[src/rtl/oam_dma_controller_pkg.sv]
// Shared types and constants for the OAM DMA sequencer.
package oam_dma_controller_pkg;

    typedef enum logic [1:0] {
        DMA_IDLE,
        DMA_START,
        DMA_XFER
    } dma_state_t;

    localparam int OAM_DMA_LEN   = 160;
    localparam int TCYC_PER_BYTE = 4;
    localparam int START_DELAY   = 4;

    localparam logic [7:0]  DMA_LAST_IDX   = 8'(OAM_DMA_LEN - 1);
    localparam logic [1:0]  DMA_LAST_PHASE = 2'(TCYC_PER_BYTE - 1);
    localparam logic [1:0]  DMA_DELAY_LAST = 2'(START_DELAY - 2);

    localparam logic [15:0] IO_GATE_BASE = 16'hFF00;
    localparam logic [15:0] DMA_OAM_ADDR = 16'hFF46;
    localparam logic [7:0]  MIRROR_BASE  = 8'hE0;
    localparam logic [7:0]  MIRROR_OFS   = 8'h20;

    // Echo RAM: E0xx..FFxx sources read from C0xx..DFxx.
    function automatic logic [7:0] mirror_hi(input logic [7:0] hi);
        return (hi >= MIRROR_BASE) ? hi - MIRROR_OFS : hi;
    endfunction

endpackage

[src/rtl/oam_dma_cpu_gate.sv]
// Combinational CPU grant / read-data mux used while OAM DMA owns the bus.
module oam_dma_cpu_gate
    import oam_dma_controller_pkg::*;
(
    input  logic        dma_active,
    input  logic [15:0] cpu_addr,
    input  logic        cpu_read_en,
    input  logic [7:0]  src_hi,
    input  logic [7:0]  blk_byte,
    output logic        cpu_grant,
    output logic [7:0]  cpu_rdata
);

    always_comb begin
        cpu_grant = 1'b1;
        cpu_rdata = 8'hFF;
        if (cpu_addr == DMA_OAM_ADDR) begin
            cpu_grant = 1'b0;
            if (cpu_read_en) cpu_rdata = src_hi;
        end else if (dma_active && cpu_addr < IO_GATE_BASE) begin
            cpu_grant = 1'b0;
            if (cpu_read_en) cpu_rdata = blk_byte;
        end
    end

endmodule

[src/rtl/oam_dma_controller.sv]
// OAM DMA sequencer: FF46 decode, 160-byte copy at one byte per M-cycle.
// OAM_DMA_BUS_CONFLICT_EN: blocked CPU reads return the last DMA byte.
module oam_dma_controller
    import oam_dma_controller_pkg::*;
(
    input  logic        clk,
    input  logic        reset,
    input  logic [15:0] cpu_addr,
    input  logic [7:0]  cpu_wdata,
    input  logic        cpu_read_en,
    input  logic        cpu_write_en,
    output logic [7:0]  cpu_rdata,
    output logic        cpu_grant,
    output logic [15:0] mem_addr,
    output logic        mem_read_en,
    input  logic [7:0]  mem_rdata,
    output logic [7:0]  oam_addr,
    output logic [7:0]  oam_wdata,
    output logic        oam_write_en,
    output logic        dma_active
);

    dma_state_t  state_q, state_d;
    logic [7:0]  src_hi_q, src_hi_d;
    logic [7:0]  eff_hi_q, eff_hi_d;
    logic [7:0]  idx_q, idx_d;
    logic [1:0]  phase_q, phase_d;
    logic [1:0]  dly_q, dly_d;
    logic        pend_q, pend_d;
    logic [7:0]  dbyte_q;
    logic [15:0] mem_addr_q;
    logic        mem_rd_q;
    logic [7:0]  oam_addr_q;
    logic        oam_we_q;
    logic        active_q;
    logic        ff46_wr;
    logic        xfer_d;
    logic [7:0]  blk_byte;

    assign ff46_wr = cpu_write_en && (cpu_addr == DMA_OAM_ADDR);
    assign xfer_d  = (state_d == DMA_XFER);

    always_comb begin
        state_d  = state_q;
        src_hi_d = src_hi_q;
        eff_hi_d = eff_hi_q;
        idx_d    = idx_q;
        phase_d  = phase_q;
        dly_d    = dly_q;
        pend_d   = pend_q;
        if (state_q == DMA_XFER) begin
            phase_d = phase_q + 2'd1;
            if (phase_q == DMA_LAST_PHASE) begin
                if (idx_q == DMA_LAST_IDX) begin
                    idx_d   = 8'd0;
                    state_d = (pend_q || ff46_wr) ? DMA_START : DMA_IDLE;
                end else begin
                    idx_d = idx_q + 8'd1;
                end
            end
        end
        // A new write restarts the delay; the old copy runs on meanwhile.
        if (ff46_wr) begin
            src_hi_d = cpu_wdata;
            pend_d   = 1'b1;
            dly_d    = 2'd0;
            if (state_d == DMA_IDLE) state_d = DMA_START;
        end else if (pend_q) begin
            if (dly_q == DMA_DELAY_LAST) begin
                state_d  = DMA_XFER;
                eff_hi_d = mirror_hi(src_hi_q);
                idx_d    = 8'd0;
                phase_d  = 2'd0;
                pend_d   = 1'b0;
            end else begin
                dly_d = dly_q + 2'd1;
            end
        end
    end

    always_ff @(posedge clk) begin
        if (reset) begin
            state_q    <= DMA_IDLE;
            src_hi_q   <= 8'h00;
            eff_hi_q   <= 8'h00;
            idx_q      <= 8'd0;
            phase_q    <= 2'd0;
            dly_q      <= 2'd0;
            pend_q     <= 1'b0;
            dbyte_q    <= 8'h00;
            mem_addr_q <= 16'h0000;
            mem_rd_q   <= 1'b0;
            oam_addr_q <= 8'd0;
            oam_we_q   <= 1'b0;
            active_q   <= 1'b0;
        end else begin
            state_q    <= state_d;
            src_hi_q   <= src_hi_d;
            eff_hi_q   <= eff_hi_d;
            idx_q      <= idx_d;
            phase_q    <= phase_d;
            dly_q      <= dly_d;
            pend_q     <= pend_d;
            if (mem_rd_q) dbyte_q <= mem_rdata;
            mem_rd_q   <= xfer_d && (phase_d == 2'd0);
            mem_addr_q <= xfer_d ? {eff_hi_d, idx_d} : 16'h0000;
            oam_we_q   <= xfer_d && (phase_d == 2'd1);
            oam_addr_q <= xfer_d ? idx_d : 8'd0;
            active_q   <= xfer_d;
        end
    end

`ifdef OAM_DMA_BUS_CONFLICT_EN
    assign blk_byte = dbyte_q;
`else
    assign blk_byte = 8'hFF;
`endif

    oam_dma_cpu_gate u_gate (
        .dma_active  (active_q),
        .cpu_addr    (cpu_addr),
        .cpu_read_en (cpu_read_en),
        .src_hi      (src_hi_q),
        .blk_byte    (blk_byte),
        .cpu_grant   (cpu_grant),
        .cpu_rdata   (cpu_rdata)
    );

    assign mem_addr     = mem_addr_q;
    assign mem_read_en  = mem_rd_q;
    assign oam_addr     = oam_addr_q;
    assign oam_wdata    = dbyte_q;
    assign oam_write_en = oam_we_q;
    assign dma_active   = active_q;

endmodule

[config.mk]
export PLATFORM = asap7
export DESIGN_NAME = oam_dma_controller
export DESIGN_NICKNAME = d
export VERILOG_FILES = /design/src/rtl/oam_dma_controller_pkg.sv /design/src/rtl/oam_dma_cpu_gate.sv /design/src/rtl/oam_dma_controller.sv
export SDC_FILE = /design/constraint.sdc
export NUM_CORES = 1
export LEC_CHECK = 0
export BUFFER_PORTS_ARGS = -buffer_cell BUFx2_ASAP7_75t_R
export CORE_MARGIN = 2.5
export CORE_UTILIZATION = 40
export CORNER = TC
export CTS_CLUSTER_DIAMETER = 5
export DETAILED_ROUTE_END_ITERATION = 16
export HOLD_SLACK_MARGIN = 15.0
export PLACE_DENSITY = 0.71
export RECOVER_POWER = 50
export SYNTH_ARGS = -nofsm -noshare
export SYNTH_HDL_FRONTEND = slang
export SYNTH_SLANG_ARGS = --single-unit
[constraint.sdc]
# times in ps, capacitances in fF
create_clock -name clk -period 330 [get_ports clk]
set_clock_uncertainty 15 [all_clocks]
set_input_delay 66 -clock clk [delete_from_list [all_inputs] [get_ports clk]]
set_output_delay 66 -clock clk [all_outputs]
set_load 0.5 [all_outputs]
### After elaboration in Yosys (flattened, before gate mapping)

Index checks and enable logic that the tools add are counted.

| storage, ports and cells | value |
|---|---|
| bits in registers | 66 |
| input bits | 36 |
| logic and storage cells | 67 |

| operators by class | value |
|---|---|
| $add $sub $neg | 4 |
| $lt $le $gt $ge | 2 |
| equal/unequal tests | 7 |
| mux-type cells | 29 |
| bitwise operators | 2 |
| reductions and logical operators | 10 |

Operator list:

| operator | number |
|---|---|
| $mux W8 | 12 |
| $mux W2 | 11 |
| $eq A16 B16 Y1 const B | 1 |
| $lt A16 B16 Y1 const B | 1 |
| $add A8 B1 Y8 const B | 1 |
| $eq A2 B2 Y1 const B | 4 |
| $eq A8 B8 Y1 const B | 1 |
| $ge A8 B8 Y1 const B | 1 |
| $sub A8 B6 Y8 const B | 1 |
| $mux W1 | 6 |
| $add A2 B1 Y2 const B | 2 |
| $logic_and A1 B1 Y1 | 4 |
| $logic_not A2 Y1 | 2 |
| $reduce_or A2 Y1 | 2 |
| $eq A2 B1 Y1 const B | 1 |
| $not A1 Y1 | 2 |
| $reduce_and A2 Y1 | 1 |
| $logic_or A1 B1 Y1 | 1 |

### Depth between registers and ports, before layout

| depth | value |
|---|---|
| word-level depth | 13 |
| depth in mapped cells | 6 |
| depth with buffers taken out | 5 |

### By module

A second synthesis with hierarchy kept.

| unflattened totals | value |
|---|---|
| cells, all modules | 284 |
| area, all modules | 36.960 um^2 |

By module, submodules not included:

| module | times used | cells each | area an instance (um^2) | sequential area each (um^2) |
|---|---|---|---|---|
| oam_dma_controller | 1 | 261 | 34.598 | 16.913 |
| oam_dma_cpu_gate | 1 | 23 | 2.362 | 0.000 |

### Worst setup path after synthesis

Ideal clock, no wire load.

| timing path | value |
|---|---|
| path type | reg-to-reg |
| start point | register idx_q[0] |
| end point | register mem_addr_q[7], in the netlist mem_addr[7] |
| setup time | 20.2 ps |
| arrival | 257.9 ps |
| required time | 294.8 ps |
| slack | 36.9 ps |
| stages on the path, launching flop included | 6 |
| clock period less this slack | 293.1 ps |
| path through | DFFHQNx1 OR5x1 OR4x1 OR3x1 XOR2x2 AND3x2 |

| on the way | value |
|---|---|
| cells in the longest elaborated chain, start to end | 10 |
| elaborated cells on any way between the ends | 19 |

RTL lines:

| element | RTL line | RTL |
|---|---|---|
| start: declaration | oam_dma_controller.sv:26 | `logic [7:0] idx_q, idx_d;` |
| start signal: assignment | oam_dma_controller.sv:100 | `idx_q <= idx_d;` |
| parallel branches: the longest is 10 deep, another holds $add A8 B1 Y8 | -- |  |
| end signal: assignment | oam_dma_controller.sv:106 | `mem_addr_q <= xfer_d ? {eff_hi_d, idx_d} : 16'h0000;` |
| end: declaration | oam_dma_controller.sv:31 | `logic [15:0] mem_addr_q;` |

Several ways; the timed one is not identified.
A chain may end at the register's enable or synchronous reset.

### Worst setup path after layout

| timing path | value |
|---|---|
| start point | input cpu_addr[2] |
| end point | output cpu_rdata[1] |

| on the way | value |
|---|---|
| cells in the longest elaborated chain, start to end | 2 |

RTL lines:

| element | RTL line | RTL |
|---|---|---|
| start: declaration | oam_dma_controller.sv:8 | `input logic [15:0] cpu_addr,` |
| $eq A16 B16 Y1 | oam_dma_cpu_gate.sv:17 | `if (cpu_addr == DMA_OAM_ADDR) begin` |
| $mux W8 | oam_dma_cpu_gate.sv:17 |  |
| end: declaration | oam_dma_controller.sv:12 | `output logic [7:0] cpu_rdata,` |

Every way passes these cells.

==> flow_summary_export.csv <==
group,metric,value,unit
run_status,status,"finished clean",
clocking,cts_tree,"built",
worst_hold_path,whs_endpoint,"src_hi_q[3]",
routing,num_vias,2444,
worst_setup_path,crit_path_end_kind,"output port",
timing,post-route-min-period,312,ps
timing,finalMaxSlewViolations,0,
grt,grt_pass1_wl,1180,um
logic_synthesis,ys_ff_latch,58,
worst_setup_path,cpMostUsedCell,"BUFx2",
placed_design,numPortBuffers,79,
clocking,clock_latency,60,ps
timing,period_share,0.946,
logic_synthesis,yosysTopAreaCell,"DFFHQNx1",
clocking,clock_path_buffers,2,
placed_design,routabilityCongestion,0.537,
worst_setup_path,cp_data_arrival_time,231,ps
routing,drc_errors,0,
logic_synthesis,synth.most_common_cell,"DFFHQNx1",
timing,rsz0062_at_grt,"false",
logic_synthesis,synth_top_cells_by_count,"DFFHQNx1, INVx1, AND2x2, NAND2x1, OA211x2",
final_layout,fin_area,44.6,sq um
worst_setup_path,worstPathRequired,249,ps
worst_setup_path,cp.buffers_inverters,3,
worst_setup_path,rr_endpoint,"mem_addr[10]",
floorplan,fp.dieW,14.5,um
floorplan,io_pins,80,
routing,totalWireLength,748,um
grt,grt_pass1_vias,2452,
clocking,clock-root-buffer,"BUFx2",
worst_setup_path,rrSetupSlack,22,ps
logic_synthesis,async_reset_ff_frac,0,
floorplan,rows,34,
pwr,p_per_area,8230,nW/um^2
floorplan,die_area,210,sq um
final_layout,layout.cells.non_filler,423,
clocking,cts_setup_buffers,0,
grt,gr-usage-all-layers,0.0442,
timing,finalWorstSetupSlack,17.7,ps
timing,fin_setup_tns,0,ps
logic_synthesis,yosys_warnings,1,
floorplan,coreArea,86.8,sq um
pwr,p_leak,44.1,nW
worst_setup_path,reg2reg_from,"idx_q[3]",
worst_setup_path,criticalPathCategory,"input port to output port",
clocking,path_clk_slew,28,ps
worst_setup_path,worstPathMaxFanout,8,
worst_hold_path,whs_path_depth,2,
routing,firstDrtPassIters,4,
clocking,h-tree-depth,3,
final_layout,antenna_cells,0,
timing,hold_slack,19.7,ps
timing,finalHoldViolCount,0,
worst_setup_path,critPathSlowestCell,"AND5x1",
worst_setup_path,cpLargestDelayFamily,"simple AND/OR/NAND/NOR gates",
placed_design,place_inst,402,
logic_synthesis,seq_area_frac_synth,0.469,
worst_setup_path,critical_path.cell_chain,"BUFx2, AND2x2, AND5x1, AND3x1, BUFx6f, NAND2x1, BUFx2",
worst_setup_path,max_stage_delay,46,ps
worst_hold_path,min-delay-start,"cpu_wdata[3]",
logic_synthesis,ys.flop_type,"DFFHQNx1",
logic_synthesis,synth_area,36.0,sq um
grt,grt_remaining_overflow,0,
placed_design,dpl.hpwl,614,um
final_layout,syn_to_final_growth,23.7,%
routing,ant_nets,0,
logic_synthesis,synthCells,269,
placed_design,place_area,42.7,sq um
pwr,power.total,367,uW
final_layout,finalCoreUtilization,0.514,
worst_setup_path,rr_worst_depth,5,
worst_hold_path,hold_class,"input port to flop",
logic_synthesis,synth.top_cell.area_share,0.469,
timing,fmax,3200,MHz
timing,tightest_slew,78.1,ps
routing,drt_iter0_markers,70,
floorplan,initial_core_util,0.415,
final_layout,fin_nets,386,
clocking,clock-sinks,58,
clocking,cts_made_buffers,9,
floorplan,fp.dieH,14.5,um
clocking,hold_buffers,0,
worst_setup_path,start_kind,"input port",
worst_setup_path,startpoint,"cpu_addr[2]",
placed_design,pre_cts_ws,17.8,ps
logic_synthesis,yosys-top-cells-area,"DFFHQNx1, AND2x2, OA211x2",
pwr,vdd_ir_drop_max,2.40,mV
routing,routedWlPerCell,1.77,um
routing,avgViaCountPerCell,5.78,
clocking,cts.repair.resized,0,
run,drv_cap,0,
logic_synthesis,synth_area_per_cell,0.134,sq um
timing,setup_viol,0,
logic_synthesis,netlist-cell-type-count,31,
grt,grt_max_degree,23,
final_layout,layout-drive-gt1-share,0.518,
timing,slew_headroom,0.756,
logic_synthesis,syn-num-nets,305,
-- power by group --
group	leakage (nW)	total (mW)	switching (mW)	internal, mW
sequential	12.7	0.206	0.000000715	0.206
clock	1.77	0.147	0.0725	0.0746
combinational	29.7	0.0133	0.00582	0.00745
-- routing by layer --
metal	GRT usage	wire, um	up-vias
M2	0.0766	244	1221
M6	0	0	0
M3	0.0758	314	142
M4	0.0398	132	43
M1	-	-	1038
M5	0.0288	58	0
M7	0	0	-
-- final cells by class --
class	instances	area [sq um]
clock buffers	16	1.56
fillers	444	42.2
multi-input cells	152	15.8
inverters	40	1.76
repair buffers	89	6.59
flip-flops and latches	58	16.9
well taps	68	1.98
-- sequential cells by signal, summed over array words and instances, names as in the netlist --
register and count:
phase_q 2, mem_read_en 1, idx_q 8, dly_q 2
mem_addr 16, eff_hi_q 8, oam_write_en 1, oam_wdata 8
dma_active 1, src_hi_q 8, state_q 2, pend_q 1
-- cell families (layout without fill, tap and decap cells) --
kind of cell              after synthesis  count (layout)  synth area share
and+or+nand+nor                       106             106             0.283
buffers and inverters                  59             145            0.0934
DFF                                    58              58             0.469
AOI/OAI and AO/OA                      41              41             0.132
xor gates and xnor gates                5               5            0.0222
-- worst reg2reg max path, stage by stage (launching register included) --
cell and delay [ps]:
DFFHQNx1 63, OR5x1 53, OR5x1 64, NAND2x2 27
AO21x2 56, NOR2x2 24
-- how the worst max path moves through the flow --
stage | end | depth (start not counted)
after global placement | cpu_rdata[6] | 7
after floorplan | mem_addr[7] | 5
after global routing | mem_addr[11] | 5
after detailed placement | cpu_rdata[1] | 7
after CTS | cpu_rdata[1] | 7
final | cpu_rdata[1] | 7
-- cells in the final DEF (no fill, tap or decap) --
master,n
AO221x1,1
INVx1,39
AO21x2,1
NAND2x2,2
OR5x1,3
AO32x1,7
OR3x1,4
AND5x1,2
OA211x2,18
AND4x1,8
AO21x1,3
AND2x2,24
BUFx10,2
BUFx2,97
OAI21x1,3
NOR2x1,12
BUFx3,2
XNOR2x2,1
NAND3x1,1
OR2x2,11
AO31x2,1
AOI21x1,2
INVx2,1
AND3x2,4
NOR2x2,7
XOR2x2,4
OA21x2,5
BUFx6f,1
NAND2x1,20
AND3x1,7
DFFHQNx1,58
BUFx4f,3
OR4x1,1
(Power assumes the default switching activity.)
